<file path="config.mk">
export PLATFORM = asap7
export DESIGN_NAME = wb_stage_mc_flat
export DESIGN_NICKNAME = d
export VERILOG_FILES = /design/src/rtl/wb_stage_mc_if.sv /design/src/rtl/wb_stage_mc.sv /design/src/flat_wrapper.sv
export SDC_FILE = /design/constraint.sdc
export NUM_CORES = 1
export LEC_CHECK = 0
export BUFFER_PORTS_ARGS = -buffer_cell BUFx2_ASAP7_75t_R
export CAP_MARGIN = 20
export CORE_ASPECT_RATIO = 1.1
export CORE_UTILIZATION = 50
export CORNER = BC
export DETAILED_ROUTE_END_ITERATION = 8
export GPL_TIMING_DRIVEN = 1
export PLACE_DENSITY_LB_ADDON = 0.12
export SLEW_MARGIN = 20
export SYNTH_ARGS = -nofsm -noshare
export SYNTH_HDL_FRONTEND = slang
export SYNTH_SLANG_ARGS = --single-unit
</file>
<file path="constraint.sdc">
# times in ps, capacitances in fF
create_clock -name clk -period 370 [get_ports clk]
set_input_delay 37 -clock clk [delete_from_list [all_inputs] [get_ports clk]]
set_output_delay 37 -clock clk [all_outputs]
set_load 0.5 [all_outputs]
</file>
<file path="src/rtl/wb_stage_mc_if.sv">
`timescale 1ns/1ps
`default_nettype none
// ============================================================================
//  Module      : wb_stage_mc_if
//  Description : Bundle of the write-back stage signals: MEM/WB pipeline
//                result, long-unit valid/ready result, hazard-unit query and
//                register-file write port.
//                master : upstream side (pipeline, long unit, hazard unit)
//                slave  : the write-back stage itself
//  Revision    : 1.0 - initial release
// ============================================================================
interface wb_stage_mc_if #(
    parameter int DATA_W = 32,
    parameter int REG_AW = 5,
    parameter int DEPTH  = 4
);
    localparam int LW = $clog2(DATA_W / 8);
    localparam int CW = $clog2(DEPTH) + 1;

    // MEM/WB pipeline result
    logic              pipe_regwrite;
    logic [1:0]        pipe_sel;
    logic [DATA_W-1:0] pipe_alu;
    logic [DATA_W-1:0] pipe_mem;
    logic [DATA_W-1:0] pipe_pc;
    logic [1:0]        pipe_ld_size;
    logic              pipe_ld_unsigned;
    logic [LW-1:0]     pipe_addr_lo;
    logic [REG_AW-1:0] pipe_rd;

    // Long-latency unit result handshake
    logic              lu_valid;
    logic              lu_ready;
    logic [REG_AW-1:0] lu_rd;
    logic [DATA_W-1:0] lu_data;

    // Hazard-unit probe
    logic [REG_AW-1:0] query_rd;
    logic              query_pending;

    // Register-file write port and status
    logic              rf_we;
    logic [REG_AW-1:0] rf_waddr;
    logic [DATA_W-1:0] rf_wdata;
    logic              rf_src;
    logic [CW-1:0]     q_count;

    modport master (
        output pipe_regwrite, pipe_sel, pipe_alu, pipe_mem, pipe_pc,
               pipe_ld_size, pipe_ld_unsigned, pipe_addr_lo, pipe_rd,
               lu_valid, lu_rd, lu_data, query_rd,
        input  lu_ready, query_pending, rf_we, rf_waddr, rf_wdata, rf_src,
               q_count
    );

    modport slave (
        input  pipe_regwrite, pipe_sel, pipe_alu, pipe_mem, pipe_pc,
               pipe_ld_size, pipe_ld_unsigned, pipe_addr_lo, pipe_rd,
               lu_valid, lu_rd, lu_data, query_rd,
        output lu_ready, query_pending, rf_we, rf_waddr, rf_wdata, rf_src,
               q_count
    );
endinterface
`default_nettype wire

</file>
<file path="src/rtl/wb_stage_mc.sv">
`timescale 1ns/1ps
`default_nettype none
// ============================================================================
//  Module      : wb_stage_mc
//  Description : Write-back stage merging the in-order MEM/WB result and a
//                long-latency unit result onto one register-file write port.
//                Performs load byte/half extraction with sign/zero extension,
//                buffers long-unit results in a DEPTH-entry FIFO, kills stale
//                queued results on a WAW hit and reports pending queued
//                writes to the hazard unit. rf_* outputs are registered.
//  Ports       : clk   - rising-edge clock
//                reset - asynchronous active-high reset
//                bus   - wb_stage_mc_if.slave (pipeline, long unit, query,
//                        register-file write port, queue occupancy)
//  Revision    : 1.0 - initial release
// ============================================================================
module wb_stage_mc #(
    parameter int DATA_W = 32,
    parameter int REG_AW = 5,
    parameter int DEPTH  = 4
) (
    input  logic         clk,
    input  logic         reset,
    wb_stage_mc_if.slave bus
);
    localparam int LW = $clog2(DATA_W / 8);
    localparam int CW = $clog2(DEPTH) + 1;
    localparam int PW = $clog2(DEPTH);

    localparam logic [CW-1:0] c_depth   = CW'(DEPTH);
    localparam logic [CW-1:0] c_cnt_one = CW'(1);
    localparam logic [PW-1:0] c_ptr_one = PW'(1);

    localparam logic [1:0] c_sel_load = 2'd1;
    localparam logic [1:0] c_sel_link = 2'd2;
    localparam logic [1:0] c_size_b   = 2'd0;
    localparam logic [1:0] c_size_h   = 2'd1;

    // ------------------------------------------------------------------
    // Queue storage. Live bits are reset; rd/data are only meaningful
    // while their live bit is set, so they need no reset.
    // ------------------------------------------------------------------
    logic              r_q_live [DEPTH];
    logic [REG_AW-1:0] r_q_rd   [DEPTH];
    logic [DATA_W-1:0] r_q_data [DEPTH];
    logic [PW-1:0]     r_wr_ptr;
    logic [PW-1:0]     r_rd_ptr;
    logic [CW-1:0]     r_count;

    // Registered write port
    logic              r_rf_we;
    logic [REG_AW-1:0] r_rf_waddr;
    logic [DATA_W-1:0] r_rf_wdata;
    logic              r_rf_src;

    // Combinational control
    logic              w_pipe_live;
    logic              w_lu_ready;
    logic              w_accept;
    logic              w_acc_live;
    logic              w_empty;
    logic              w_head_live;
    logic              w_pop;
    logic              w_query_pending;

    // Load datapath
    logic [7:0]        w_byte;
    logic [15:0]       w_half;
    logic [DATA_W-1:0] w_load;
    logic [DATA_W-1:0] w_pipe_val;

    // ------------------------------------------------------------------
    // Load extraction: little-endian lanes selected by the low address
    // bits; for halfwords the lowest address bit is dropped.
    // ------------------------------------------------------------------
    assign w_byte = 8'(bus.pipe_mem >> {bus.pipe_addr_lo, 3'b000});
    assign w_half = 16'(bus.pipe_mem >> {bus.pipe_addr_lo[LW-1:1], 4'b0000});

    always_comb begin
        w_load = bus.pipe_mem;
        case (bus.pipe_ld_size)
            c_size_b: w_load = {{(DATA_W-8){~bus.pipe_ld_unsigned & w_byte[7]}}, w_byte};
            c_size_h: w_load = {{(DATA_W-16){~bus.pipe_ld_unsigned & w_half[15]}}, w_half};
            default:  w_load = bus.pipe_mem;
        endcase
    end

    // Select 3 is reserved and falls back to the ALU result.
    always_comb begin
        w_pipe_val = bus.pipe_alu;
        case (bus.pipe_sel)
            c_sel_load: w_pipe_val = w_load;
            c_sel_link: w_pipe_val = bus.pipe_pc;
            default:    w_pipe_val = bus.pipe_alu;
        endcase
    end

    // ------------------------------------------------------------------
    // Queue control
    // ------------------------------------------------------------------
    assign w_pipe_live = bus.pipe_regwrite && (bus.pipe_rd != '0);

    // Readiness depends only on the current occupancy: a full queue never
    // accepts, even when its head drains in the same cycle.
    assign w_lu_ready  = (r_count < c_depth) && !reset;
    assign w_accept    = bus.lu_valid && w_lu_ready;

    // A result for x0, or one overwritten by a same-cycle pipeline write,
    // enters the queue already dead and only occupies a slot.
    assign w_acc_live  = (bus.lu_rd != '0) &&
                         !(w_pipe_live && (bus.lu_rd == bus.pipe_rd));

    assign w_empty     = (r_count == '0);
    assign w_head_live = r_q_live[r_rd_ptr];

    // Dead heads are discarded at once; live heads wait for an idle port.
    assign w_pop       = !w_empty && (!w_head_live || !w_pipe_live);

    // Unoccupied slots always have live=0, so scanning every slot is safe.
    always_comb begin
        w_query_pending = 1'b0;
        for (int i = 0; i < DEPTH; i++) begin
            if (r_q_live[i] && (r_q_rd[i] == bus.query_rd)) begin
                w_query_pending = 1'b1;
            end
        end
        if (bus.query_rd == '0) begin
            w_query_pending = 1'b0;
        end
    end

    // ------------------------------------------------------------------
    // Queue state, occupancy and write-port registers
    // ------------------------------------------------------------------
    always_ff @(posedge clk or posedge reset) begin
        if (reset) begin
            for (int i = 0; i < DEPTH; i++) begin
                r_q_live[i] <= 1'b0;
            end
            r_wr_ptr   <= '0;
            r_rd_ptr   <= '0;
            r_count    <= '0;
            r_rf_we    <= 1'b0;
            r_rf_waddr <= '0;
            r_rf_wdata <= '0;
            r_rf_src   <= 1'b0;
        end else begin
            // WAW kill of every queued entry targeting the pipeline's rd.
            for (int i = 0; i < DEPTH; i++) begin
                if (w_pipe_live && (r_q_rd[i] == bus.pipe_rd)) begin
                    r_q_live[i] <= 1'b0;
                end
            end

            if (w_pop) begin
                r_q_live[r_rd_ptr] <= 1'b0;
                r_rd_ptr           <= r_rd_ptr + c_ptr_one;
            end

            // Accept slot is never the head of an occupied queue, so this
            // cannot collide with the pop clear above.
            if (w_accept) begin
                r_q_live[r_wr_ptr] <= w_acc_live;
                r_wr_ptr           <= r_wr_ptr + c_ptr_one;
            end

            case ({w_accept, w_pop})
                2'b10:   r_count <= r_count + c_cnt_one;
                2'b01:   r_count <= r_count - c_cnt_one;
                default: r_count <= r_count;
            endcase

            // Address/data/source hold their last value when idle.
            if (w_pipe_live) begin
                r_rf_we    <= 1'b1;
                r_rf_waddr <= bus.pipe_rd;
                r_rf_wdata <= w_pipe_val;
                r_rf_src   <= 1'b0;
            end else if (w_pop && w_head_live) begin
                r_rf_we    <= 1'b1;
                r_rf_waddr <= r_q_rd[r_rd_ptr];
                r_rf_wdata <= r_q_data[r_rd_ptr];
                r_rf_src   <= 1'b1;
            end else begin
                r_rf_we    <= 1'b0;
            end
        end
    end

    always_ff @(posedge clk) begin
        if (w_accept) begin
            r_q_rd[r_wr_ptr]   <= bus.lu_rd;
            r_q_data[r_wr_ptr] <= bus.lu_data;
        end
    end

    // ------------------------------------------------------------------
    // Outputs
    // ------------------------------------------------------------------
    assign bus.lu_ready      = w_lu_ready;
    assign bus.query_pending = w_query_pending;
    assign bus.rf_we         = r_rf_we;
    assign bus.rf_waddr      = r_rf_waddr;
    assign bus.rf_wdata      = r_rf_wdata;
    assign bus.rf_src        = r_rf_src;
    assign bus.q_count       = r_count;

endmodule
`default_nettype wire

</file>
<file path="src/flat_wrapper.sv">
// flat-port wrapper written by rule: the top's interface ports become plain ports
module wb_stage_mc_flat 
#(
    parameter int DATA_W = 32,
    parameter int REG_AW = 5,
    parameter int DEPTH  = 4
)
  (clk, reset, bus_pipe_regwrite, bus_pipe_sel, bus_pipe_alu, bus_pipe_mem, bus_pipe_pc, bus_pipe_ld_size, bus_pipe_ld_unsigned, bus_pipe_addr_lo, bus_pipe_rd, bus_lu_valid, bus_lu_rd, bus_lu_data, bus_query_rd, bus_lu_ready, bus_query_pending, bus_rf_we, bus_rf_waddr, bus_rf_wdata, bus_rf_src, bus_q_count);
  wb_stage_mc_if #(.DATA_W(DATA_W), .REG_AW(REG_AW), .DEPTH(DEPTH)) bus_i ();
  input  logic clk;
  input  logic reset;
  input wire logic [$bits(bus_i.pipe_regwrite)-1:0] bus_pipe_regwrite;
  input wire logic [$bits(bus_i.pipe_sel)-1:0] bus_pipe_sel;
  input wire logic [$bits(bus_i.pipe_alu)-1:0] bus_pipe_alu;
  input wire logic [$bits(bus_i.pipe_mem)-1:0] bus_pipe_mem;
  input wire logic [$bits(bus_i.pipe_pc)-1:0] bus_pipe_pc;
  input wire logic [$bits(bus_i.pipe_ld_size)-1:0] bus_pipe_ld_size;
  input wire logic [$bits(bus_i.pipe_ld_unsigned)-1:0] bus_pipe_ld_unsigned;
  input wire logic [$bits(bus_i.pipe_addr_lo)-1:0] bus_pipe_addr_lo;
  input wire logic [$bits(bus_i.pipe_rd)-1:0] bus_pipe_rd;
  input wire logic [$bits(bus_i.lu_valid)-1:0] bus_lu_valid;
  input wire logic [$bits(bus_i.lu_rd)-1:0] bus_lu_rd;
  input wire logic [$bits(bus_i.lu_data)-1:0] bus_lu_data;
  input wire logic [$bits(bus_i.query_rd)-1:0] bus_query_rd;
  output wire logic [$bits(bus_i.lu_ready)-1:0] bus_lu_ready;
  output wire logic [$bits(bus_i.query_pending)-1:0] bus_query_pending;
  output wire logic [$bits(bus_i.rf_we)-1:0] bus_rf_we;
  output wire logic [$bits(bus_i.rf_waddr)-1:0] bus_rf_waddr;
  output wire logic [$bits(bus_i.rf_wdata)-1:0] bus_rf_wdata;
  output wire logic [$bits(bus_i.rf_src)-1:0] bus_rf_src;
  output wire logic [$bits(bus_i.q_count)-1:0] bus_q_count;
  assign bus_i.pipe_regwrite = bus_pipe_regwrite;
  assign bus_i.pipe_sel = bus_pipe_sel;
  assign bus_i.pipe_alu = bus_pipe_alu;
  assign bus_i.pipe_mem = bus_pipe_mem;
  assign bus_i.pipe_pc = bus_pipe_pc;
  assign bus_i.pipe_ld_size = bus_pipe_ld_size;
  assign bus_i.pipe_ld_unsigned = bus_pipe_ld_unsigned;
  assign bus_i.pipe_addr_lo = bus_pipe_addr_lo;
  assign bus_i.pipe_rd = bus_pipe_rd;
  assign bus_i.lu_valid = bus_lu_valid;
  assign bus_i.lu_rd = bus_lu_rd;
  assign bus_i.lu_data = bus_lu_data;
  assign bus_i.query_rd = bus_query_rd;
  assign bus_lu_ready = bus_i.lu_ready;
  assign bus_query_pending = bus_i.query_pending;
  assign bus_rf_we = bus_i.rf_we;
  assign bus_rf_waddr = bus_i.rf_waddr;
  assign bus_rf_wdata = bus_i.rf_wdata;
  assign bus_rf_src = bus_i.rf_src;
  assign bus_q_count = bus_i.q_count;
  wb_stage_mc #(.DATA_W(DATA_W), .REG_AW(REG_AW), .DEPTH(DEPTH)) u_core (.clk(clk), .reset(reset), .bus(bus_i));
endmodule
</file>
==> impl_metrics.csv, run 1 <==
group,metric,value,unit
run_status,status,"complete, no violations",
power,peakVddDrop,7130,uV
global_routing,grt_pass1_vias,11800,
placed_design,place.gp.congestion,0.596,
floorplan,rows,70,
worst_setup_path,cp-start-kind,"flop",
synthesis,syn-instance-count,1321,
sta,fin_worst_skew,4.79,ps
worst_setup_path,crit_required,429,ps
clocking,clock-root-buffer,"BUFx4",
clocking,cts-buffers-inserted,17,
clocking,tritoncts,"done",
drt,routed_wl,4090,um
global_routing,grt_usage,0.119,
layout,fin_util,0.592,
clocking,clock_sinks,198,
power,p_comb_frac,0.481,
worst_setup_path,critPathArrivalTime,345,ps
clocking,cts.htree.levels,4,
global_routing,overflow,0,
synthesis,yosys_register_bits,198,
drt,drtIter0Drc,327,
power,powerDensity,24900,nW/um^2
power,seq_power_share,0.380,
synthesis,yosysTopAreaCellShare,0.259,
worst_hold_path,min_path_type,"input pin to flop",
floorplan,core,328,sq um
floorplan,dieArea,410,sq um
clocking,ctsLongestPathBuffers,2,
floorplan,start_util,0.508,
synthesis,seq_area_frac_synth,0.373,
drt,vias,13100,
floorplan,die_w,19.4,um
global_routing,grt_max_degree,60,
power,leakage,112,nW
synthesis,ys_types,37,
power,clkPwrFrac,0.140,
worst_setup_path,crit_fanout,22,
synthesis,synth_warnings,1,
sta,finalSetupTns,0,ps
sta,rsz0062_at_grt,"false",
synthesis,synth_area,166,sq um
layout,nNetsFinal,1744,
power,switchingPower,0.00160,W
power,internal_power,0.00322,W
drt,via_per_inst,7.52,
sta,finalMaxSlewViolations,0,
sta,clock.fmax,3490,MHz
layout,antenna_cells,0,
worst_setup_path,worstSetupPathType,"flop to flop",
sta,worst_pin_slew,178,ps
layout,drive_gt1_frac,0.414,
synthesis,avgSynthCellArea,0.126,sq um
synthesis,async_reset_ff_frac,0.253,
sta,finalHoldViolCount,0,
layout,syn_to_final_growth,16.4,%
sta,fin_crit,287,ps
worst_setup_path,worst_setup_path_end_kind,"flop",
synthesis,synth_largest_area_cell,"DFFHQNx1",
drt,firstDrtPassIters,4,
placed_design,dp.cells,1618,
flow_run,maxCapViolations,0,
sta,setup_viol_count_final,0,
synthesis,ys.flop_type,"DFFHQNx1",
global_routing,grt_pass1_wl,6280,um
clocking,ctsResizeCount,0,
sta,fin_crit_sh,0.775,
layout,instances_no_fill,1743,
synthesis,synth.area.top_cells,"DFFHQNx1, AO21x1, DFFASRHQNx1",
power,fin_total_pwr,0.00482,W
drt,remaining_drc_errors,0,
clocking,cts.clk_slew.worst_paths,16,ps
floorplan,ios,198,
clocking,insertion_delay,66,ps
placed_design,dpl.hpwl,2840,um
floorplan,fp.dieH,21.1,um
power,netSwitchingFraction,0.333,
sta,max_slew_margin,0.443,
placed_design,portBuffers,197,
drt,wl_per_cell,2.35,um
drt,antenna_left,0,
-- cell usage after synthesis (all sizes together), types with 2 or more instances --
master and count:
OA22 6, NAND2 80, AND5 2, OR4 4
XOR2 17, AO22 22, OA21 10, AO221 32
INV 142, OAI21 2, OR3 37, AO21 257
DFFASRHQN 50, AOI22 9, OA222 2, OA211 124
AND2 124, AOI21 2, AO222 2, BUF 105
AOI221 8, OR2 2, OA221 6, OR5 6
NOR2 83, AOI211 2, XNOR2 27, AND3 7
DFFHQN 148
-- cell families after synthesis --
family | after synthesis | share of synthesized area
AO/OA/AOI/OAI | 485 | 0.315
AND/OR/NAND/NOR | 346 | 0.184
buffers and inverters | 247 | 0.0852
flip-flops | 198 | 0.373
XOR/XNOR | 44 | 0.0424
other | 1 | 0.000263
-- cells in the final DEF, fill, tap and decap left out, types with 3 or more instances in the layout --
cell	instances
INVx1	140
TIEHIx1	50
OR3x1	37
AND3x1	5
XOR2x2	17
BUFx10	16
BUFx2	291
AO22x1	21
NAND2x1	80
OR5x1	6
AOI221x1	8
OR4x1	4
DFFHQNx1	148
NOR2x1	83
INVx5	3
OA22x2	6
BUFx6f	3
AO21x1	257
OA21x2	10
OA211x2	124
AO221x1	32
OA221x2	6
AOI22x1	9
DFFASRHQNx1	50
BUFx3	13
XNOR2x2	27
AND2x2	123
-- through the flow --
step	hold slack (ps)	worst slack, ps	area (sq um)
2_1_floorplan	39.3	62.6	169
3_3_place_gp	45.9	96.6	181
3_5_place_dp	46.6	93.7	181
4_1_cts	0.285	89.8	193
5_1_grt	0.223	76.0	194
6_report	2.93	83.3	194
-- cell type report --
| cell class | instances | area [sq um] |
|---|---|---|
| tie cells | 50 | 2.19 |
| clock inverters | 11 | 2.22 |
| inverters | 142 | 6.24 |
| well taps | 140 | 4.08 |
| fillers | 1860 | 134 |
| flip-flops and latches | 198 | 62.1 |
| clock buffers | 21 | 4.11 |
| repair buffers | 306 | 22.7 |
| multi-input cells | 875 | 90.1 |
-- power by group through the flow --
stage | logic [W] | registers [W] | clock network (W)
6_report | 0.00232 | 0.00183 | 0.000673
3_3_place_gp | 0.00227 | 0.00185 | 0
3_5_place_dp | 0.00229 | 0.00185 | 0
5_1_grt | 0.00243 | 0.00185 | 0.000700
2_1_floorplan | 0.00201 | 0.00181 | 0
4_1_cts | 0.00232 | 0.00183 | 0.000677
-- state kept, by name, summed over array words and instances (netlist names) --
signal	count
u_core.bus.q_count	3
u_core.bus.rf_we	1
u_core.r_q_live	4
u_core.r_rd_ptr	2
u_core.r_q_rd	20
u_core.bus.rf_wdata	32
u_core.r_wr_ptr	2
u_core.bus.rf_src	1
u_core.r_q_data	128
u_core.bus.rf_waddr	5
-- critical path, cell delays in order, from the launching register on --
cell,delay [ps]
DFFASRHQNx1,84
OA211x2,56
OAI21x1,13
AND2x4,28
INVx2,30
OA211x2,42
AO21x1,16
-- final timing paths --
check / start / endpoint / slack [ps] / cells after the start
max in group asynchronous: reset / u_core.bus.rf_wdata[28]$_DFFE_PP0P_ / 302 / 4
hold / removal: bus_pipe_mem[11] / u_core.bus.rf_wdata[11]$_DFFE_PP0P_ / 3 / 4
hold reg to reg: u_core.r_q_data[1][7]$_DFFE_PP_ / u_core.r_q_data[1][7]$_DFFE_PP_ / 47 / 2
setup / recovery: u_core.r_rd_ptr[1]$_DFFE_PP0P_ / u_core.bus.rf_wdata[5]$_DFFE_PP0P_ / 83 / 6
min in group asynchronous: reset / u_core.r_wr_ptr[0]$_DFFE_PP0P_ / 10 / 4
setup reg to reg: u_core.r_rd_ptr[1]$_DFFE_PP0P_ / u_core.bus.rf_wdata[5]$_DFFE_PP0P_ / 83 / 6
-- layer usage --
layer	vias to the layer above	part of all wire	track usage	routed length (um)
M1	5045	-	-	-
M2	7066	0.38	0.269	1550
M3	835	0.49	0.246	2010
M4	159	0.084	0.0255	345
M5	0	0.043	0.0386	175
M6	0	0	0	0
M7	-	0	0	0
-- timing repair --
action                                  4_1_cts  5_1_grt
hold buffers                                 85        8
hold endpoints to repair                    156       14
setup buffers                                 0        0
endpoints found under the setup margin        0        0
Power figures use the tool's default switching activity.
==> inputs of run 2 (changes only) <==
--- a/config.mk
+++ b/config.mk
@@ -5,6 +5,7 @@
 export SDC_FILE = /design/constraint.sdc
 export NUM_CORES = 1
 export LEC_CHECK = 0
+export ABC_AREA = 1
 export BUFFER_PORTS_ARGS = -buffer_cell BUFx2_ASAP7_75t_R
 export CAP_MARGIN = 20
 export CORE_ASPECT_RATIO = 1.1
==> constraint.sdc (replaced) <==
# times in ps, capacitances in fF
create_clock -name clk -period 230 [get_ports clk]
set_input_delay 23 -clock clk [delete_from_list [all_inputs] [get_ports clk]]
set_output_delay 23 -clock clk [all_outputs]
set_load 0.5 [all_outputs]
==> impl_metrics.csv, run 2 <==
group,metric,value,unit
clocking,clock-root-buffer,"BUFx4",
clocking,tritoncts,"done",
clocking,ctsLongestPathBuffers,2,
layout,nNetsFinal,1912,
sta,setup_viol_count_final,1,
run_status,status,"complete, but fails checks",
worst_setup_path,worstSetupPathType,"flop to output port",
drt,antenna_left,0,
global_routing,grt_max_degree,51,
drt,remaining_drc_errors,0,
sta,finalMaxSlewViolations,0,
worst_setup_path,max_stage_delay,45,ps
placed_design,dpl.hpwl,2870,um
layout,syn_to_final_growth,27.4,%
drt,firstDrtPassIters,4,
power,leakage,113,nW
worst_setup_path,crit_chain,"INVx1, AO22x1, OR4x1, NOR2x1, AOI21x1, AOI21x1, BUFx3",
synthesis,yosys_register_bits,198,
power,peakVddDrop,10500,uV
layout,largest_register_ffs,128,
clocking,cts-buffers-inserted,17,
power,powerDensity,37600,nW/um^2
worst_setup_path,critPathArrivalTime,211,ps
sta,fin_crit_sh,1.02,
synthesis,syn-instance-count,1268,
clocking,clock_sinks,198,
sta,fin_crit,234,ps
clocking,cts.clk_slew.worst_paths,15,ps
floorplan,dieArea,402,sq um
worst_setup_path,rr_startpoint,"u_core.bus.q_count[2]$_DFFE_PP0P_",
sta,clock.fmax,4280,MHz
placed_design,dp_slack,6.02,ps
layout,fin_util,0.648,
drt,via_per_inst,6.91,
synthesis,ys_types,37,
floorplan,core,320,sq um
layout,antenna_cells,0,
worst_setup_path,path_delay_family,"flip-flops",
layout,final_cell_area,207,sq um
synthesis,ys.flop_type,"DFFHQNx1",
worst_setup_path,worst_setup_path_end_kind,"output port",
sta,max_slew_margin,0.616,
synthesis,async_reset_ff_frac,0.253,
placed_design,portBuffers,197,
synthesis,synth_area,163,sq um
synthesis,synth_largest_area_cell,"DFFHQNx1",
sta,fin_worst_skew,6.58,ps
sta,worst_pin_slew,123,ps
global_routing,grt_pass1_wl,6190,um
worst_setup_path,crit_fanout,3,
clocking,cts.htree.levels,4,
run_status,violations,"setup timing",
synthesis,yosysTopAreaCellShare,0.265,
synthesis,avgSynthCellArea,0.128,sq um
worst_setup_path,crit_buf_inv,2,
drt,routed_wl,4020,um
synthesis,synth.area.top_cells,"DFFHQNx1, DFFASRHQNx1, AO21x1",
global_routing,grt_usage,0.121,
floorplan,rows,69,
worst_setup_path,critPathLaunch,"u_core.r_q_rd[2][3]$_DFFE_PP_",
floorplan,ios,198,
layout,fillers,1780,
layout,multi_input_area,85.7,sq um
layout,drive_gt1_frac,0.372,
drt,drtIter0Drc,375,
flow_run,maxCapViolations,0,
layout,final_common_cell,"BUFx2",
placed_design,place.gp.congestion,0.608,
drt,wl_per_cell,2.11,um
synthesis,synth_warnings,1,
drt,vias,13200,
synthesis,post-synth-top-count-cell,"AO21x1",
synthesis,seq_area_frac_synth,0.382,
worst_setup_path,cp_slowest_cell,"DFFHQNx1",
sta,worst_slack,-3.91,ps
synthesis,yosys-top-cells-count,"AO21x1, INVx1, NOR2x1",
global_routing,grt_pass1_vias,12000,
layout,mostFrequentLayoutCells,"BUFx2, AO21x1, INVx1",
worst_setup_path,crit_required,207,ps
floorplan,start_util,0.509,
worst_setup_path,worst_path_most_repeated_cell,"AOI21x1",
floorplan,fp.dieH,20.9,um
layout,regArea,62.2,sq um
sta,finalHoldViolCount,0,
global_routing,overflow,0,
worst_hold_path,worstHoldStart,"bus_lu_data[16]",
layout,largest_register,"u_core.r_q_data",
placed_design,place_area,181,sq um
worst_hold_path,min_path_type,"input pin to flop",
sta,rsz0062_at_grt,"true",
floorplan,die_w,19.2,um
worst_setup_path,cp-start-kind,"flop",
clocking,insertion_delay,66,ps
[run 2: area by class of cell]
| type | instances | area share |
|---|---|---|
| Clock buffer | 23 | 0.0221 |
| Clock inverter | 9 | 0.00767 |
| Inverter | 177 | 0.0380 |
| Multi-Input combinational cell | 804 | 0.414 |
| Sequential cell | 198 | 0.300 |
| Tap cell | 138 | 0.0194 |
| Tie cell | 50 | 0.0106 |
| Timing Repair Buffer | 510 | 0.189 |
[run 2: timing repair]
action	CTS	global route
pin swaps	3	0
setup endpoints to repair	1	39
endpoints found under the hold margin	212	5
setup buffers	11	3
hold buffers	246	5
gates resized for setup	9	1
[run 2: logic make-up after synthesis]
| family | share of synthesized area |
|---|---|
| AOI/OAI and AO/OA | 0.308 |
| other | 0.000269 |
| and+or+nand+nor | 0.175 |
| buffers and inverters | 0.0914 |
| DFF | 0.382 |
| xor gates and xnor gates | 0.0434 |
[run 2: metrics by stage]
stage / setup TNS (ps) / power [W] / hold WS, ps / cells
floorplan: 0 / 0.00577 / 26.6 / 1317
global placement: 0 / 0.00639 / 42.4 / 1612
detailed placement: 0 / 0.00641 / 42.4 / 1612
CTS: -2.08 / 0.00777 / 0.197 / 1901
global route: -11.1 / 0.00804 / 0.0218 / 1909
finish: -3.91 / 0.00779 / 2.02 / 1909
[run 2: report_power, final]
group	internal [W]	leakage [nW]	total, W	switching (W)
Sequential	0.00248	28.9	0.00296	0.000487
Combinational	0.00190	79.0	0.00372	0.00182
Clock	0.000585	5.11	0.00110	0.000518
[run 2: path summary, 6_finish.rpt]
check | slack [ps] | endpoint | cells after the start
min reg2reg | 45 | u_core.r_q_data[1][7]$_DFFE_PP_ | 2
min in group asynchronous | 10 | u_core.r_q_live[1]$_DFF_PP0_ | 4
min | 2 | u_core.r_q_data[1][16]$_DFFE_PP_ | 4
max in group asynchronous | 187 | u_core.bus.rf_wdata[22]$_DFFE_PP0P_ | 4
max | -4 | bus_query_pending | 7
max reg2reg | 5 | u_core.r_q_data[1][29]$_DFFE_PP_ | 9
[run 2: worst reg2reg max path, stage by stage, from the launching register on]
cell	delay [ps]
DFFASRHQNx1	54
INVx2	17
NOR2x1	16
AND3x1	26
NAND2x1	11
INVx1	13
BUFx3	34
NOR2x1	19
AO21x1	17
BUFx2	13
[run 2: metal layers]
layer | routed length [um] | GRT usage | vias to the layer above
M4 | 460 | 0.0273 | 99
M2 | 1610 | 0.305 | 7030
M5 | 96 | 0.0246 | 0
M3 | 1850 | 0.235 | 883
M1 | - | - | 5176
M7 | 0 | 0 | -
M6 | 0 | 0 | 0
==> inputs of run 3 (changes only) <==
--- a/config.mk
+++ b/config.mk
@@ -9,7 +9,7 @@
 export BUFFER_PORTS_ARGS = -buffer_cell BUFx2_ASAP7_75t_R
 export CAP_MARGIN = 20
 export CORE_ASPECT_RATIO = 1.1
-export CORE_UTILIZATION = 50
+export CORE_UTILIZATION = 40
 export CORNER = BC
 export DETAILED_ROUTE_END_ITERATION = 8
 export GPL_TIMING_DRIVEN = 1
==> impl_metrics.csv, run 3 (same netlist as run 2, synthesis figures left out) <==
group,metric,value,unit
worst_setup_path,worstSetupPathType,"flop to output port",
global_routing,overflow,0,
drt,wl_m3,1940,um
clocking,ctsLongestPathBuffers,2,
worst_setup_path,worst_path_most_repeated_cell,"AOI21x1",
sta,rsz0062_at_grt,"true",
clocking,clock_sinks,198,
clocking,cts.htree.levels,4,
worst_setup_path,crit_buf_inv,2,
drt,drtIter0Drc,282,
sta,worst_pin_slew,145,ps
layout,fin_util,0.522,
placed_design,portBuffers,197,
floorplan,fp.dieH,23.2,um
worst_setup_path,path_delay_family,"flip-flops",
drt,routed_wl,4260,um
worst_setup_path,worst_setup_path_end_kind,"output port",
layout,drive_gt1_frac,0.387,
flow_run,maxCapViolations,0,
worst_setup_path,cp-start-kind,"flop",
placed_design,dp.cells,1632,
worst_setup_path,critPathArrivalTime,213,ps
sta,clock.fmax,4240,MHz
power,fin_total_pwr,0.00786,W
global_routing,grt_usage,0.105,
worst_setup_path,crit_fanout,3,
global_routing,grt_pass1_wl,6550,um
power,leakage,115,nW
sta,fin_worst_skew,7.01,ps
layout,largest_register_ffs,128,
floorplan,rows,78,
layout,syn_to_final_growth,29.6,%
sta,finalHoldViolCount,0,
floorplan,start_util,0.403,
clocking,insertion_delay,68,ps
sta,setup_viol_count_final,1,
worst_hold_path,min_path_type,"input pin to asynchronous set/reset pin",
drt,firstDrtPassIters,4,
worst_setup_path,crit_chain,"INVx1, AO22x1, OR4x1, NOR2x1, AOI21x1, AOI21x1, BUFx3",
layout,mostFrequentLayoutCells,"BUFx2, AO21x1, NOR2x1, INVx1, DFFHQNx1",
worst_setup_path,cp_slowest_cell,"DFFHQNx1",
layout,instances_no_fill,1968,
placed_design,place.gp.congestion,0.598,
drt,wl_per_cell,2.17,um
sta,worst_slack,-5.66,ps
sta,fin_crit_sh,1.02,
run_status,violations,"setup timing",
drt,wl_m4,327,um
worst_setup_path,max_stage_delay,45,ps
global_routing,grt_max_degree,51,
worst_setup_path,crit_required,207,ps
sta,finalMaxSlewViolations,0,
drt,m2_length,1890,um
layout,final_common_cell,"BUFx2",
clocking,cts-buffers-inserted,17,
layout,antenna_cells,0,
drt,remaining_drc_errors,0,
layout,largest_register,"u_core.r_q_data",
global_routing,grt_pass1_vias,12100,
floorplan,dieArea,491,sq um
clocking,tritoncts,"done",
drt,vias,13300,
sta,max_slew_margin,0.546,
power,powerDensity,37300,nW/um^2
run_status,status,"complete, but fails checks",
worst_setup_path,r2r_slack,6,ps
floorplan,die_w,21.2,um
floorplan,core,404,sq um
clocking,clock-root-buffer,"BUFx4",
floorplan,ios,198,
placed_design,dpl.hpwl,3090,um
sta,fin_crit,236,ps
drt,via_per_inst,6.75,
drt,antenna_left,0,
clocking,cts.clk_slew.worst_paths,16,ps
layout,nNetsFinal,1953,
power,peakVddDrop,8890,uV
[run 3: changes by cell type in the layout (fill, tap and decap cells not counted), sizes merged]
cell,change
BUF,+41
[run 3: path summary, 6_finish.rpt]
path | from | endpoint | depth (start not counted)
min in group clk | bus_lu_rd[1] | u_core.r_q_rd[2][1]$_DFFE_PP_ | 4
max in group asynchronous | reset | u_core.bus.rf_wdata[29]$_DFFE_PP0P_ | 4
worst min register to register | u_core.r_q_data[1][12]$_DFFE_PP_ | u_core.r_q_data[1][12]$_DFFE_PP_ | 2
worst max register to register | u_core.r_rd_ptr[0]$_DFFE_PP0P_ | u_core.bus.rf_wdata[0]$_DFFE_PP0P_ | 9
worst max-delay path | u_core.r_q_rd[2][3]$_DFFE_PP_ | bus_query_pending | 7
worst min-delay path | reset | u_core.bus.rf_wdata[10]$_DFFE_PP0P_ | 4
[run 3: worst min-delay path: stages]
cell   delay (ps)
BUFx2          10
BUFx2          15
INVx3           5
BUFx3          38
[run 3: where the power goes]
part | switching (W) | internal, W
Sequential | 0.000475 | 0.00248
Clock | 0.000518 | 0.000594
Combinational | 0.00185 | 0.00195
Total | 0.00284 | 0.00502
[run 3: repair_timing]
| item | CTS | global route |
|---|---|---|
| hold endpoints to repair | 209 | 10 |
| resized for setup | 9 | 2 |
| pin swaps | 4 | 0 |
| setup buffers | 15 | 1 |
| hold buffers | 279 | 9 |
| setup endpoints to repair | 1 | 40 |
[run 3: area by class of cell]
class / count / area (sq um)
inverter: 177 / 7.90
tie: 50 / 2.19
timing repair buffer: 551 / 42.1
clock buffer: 23 / 4.67
fill: 2173 / 193
sequential: 198 / 62.2
tap: 156 / 4.55
multi-input combinational: 804 / 85.7
clock inverter: 9 / 1.55
[run 3: per-stage QoR]
stage | cell area [sq um] | setup TNS [ps] | hold slack (ps) | setup slack, ps
6_report | 211 | -5.66 | 3.82 | -5.66
5_1_grt | 211 | -15.7 | 0.129 | -15.7
4_1_cts | 210 | -5.35 | 0.0406 | -5.35
3_5_place_dp | 182 | 0 | 42.8 | 6.15
3_3_place_gp | 182 | 0 | 42.7 | 9.92
2_1_floorplan | 165 | 0 | 26.6 | 5.31
[run 3: per-layer routing]
layer | vias to the layer above | GRT usage | share of wire
M7 | - | 0 | 0
M6 | 0 | 0 | 0.0012
M5 | 3 | 0.0252 | 0.024
M4 | 102 | 0.0226 | 0.077
M3 | 680 | 0.200 | 0.45
M2 | 7244 | 0.268 | 0.44
M1 | 5258 | - | -
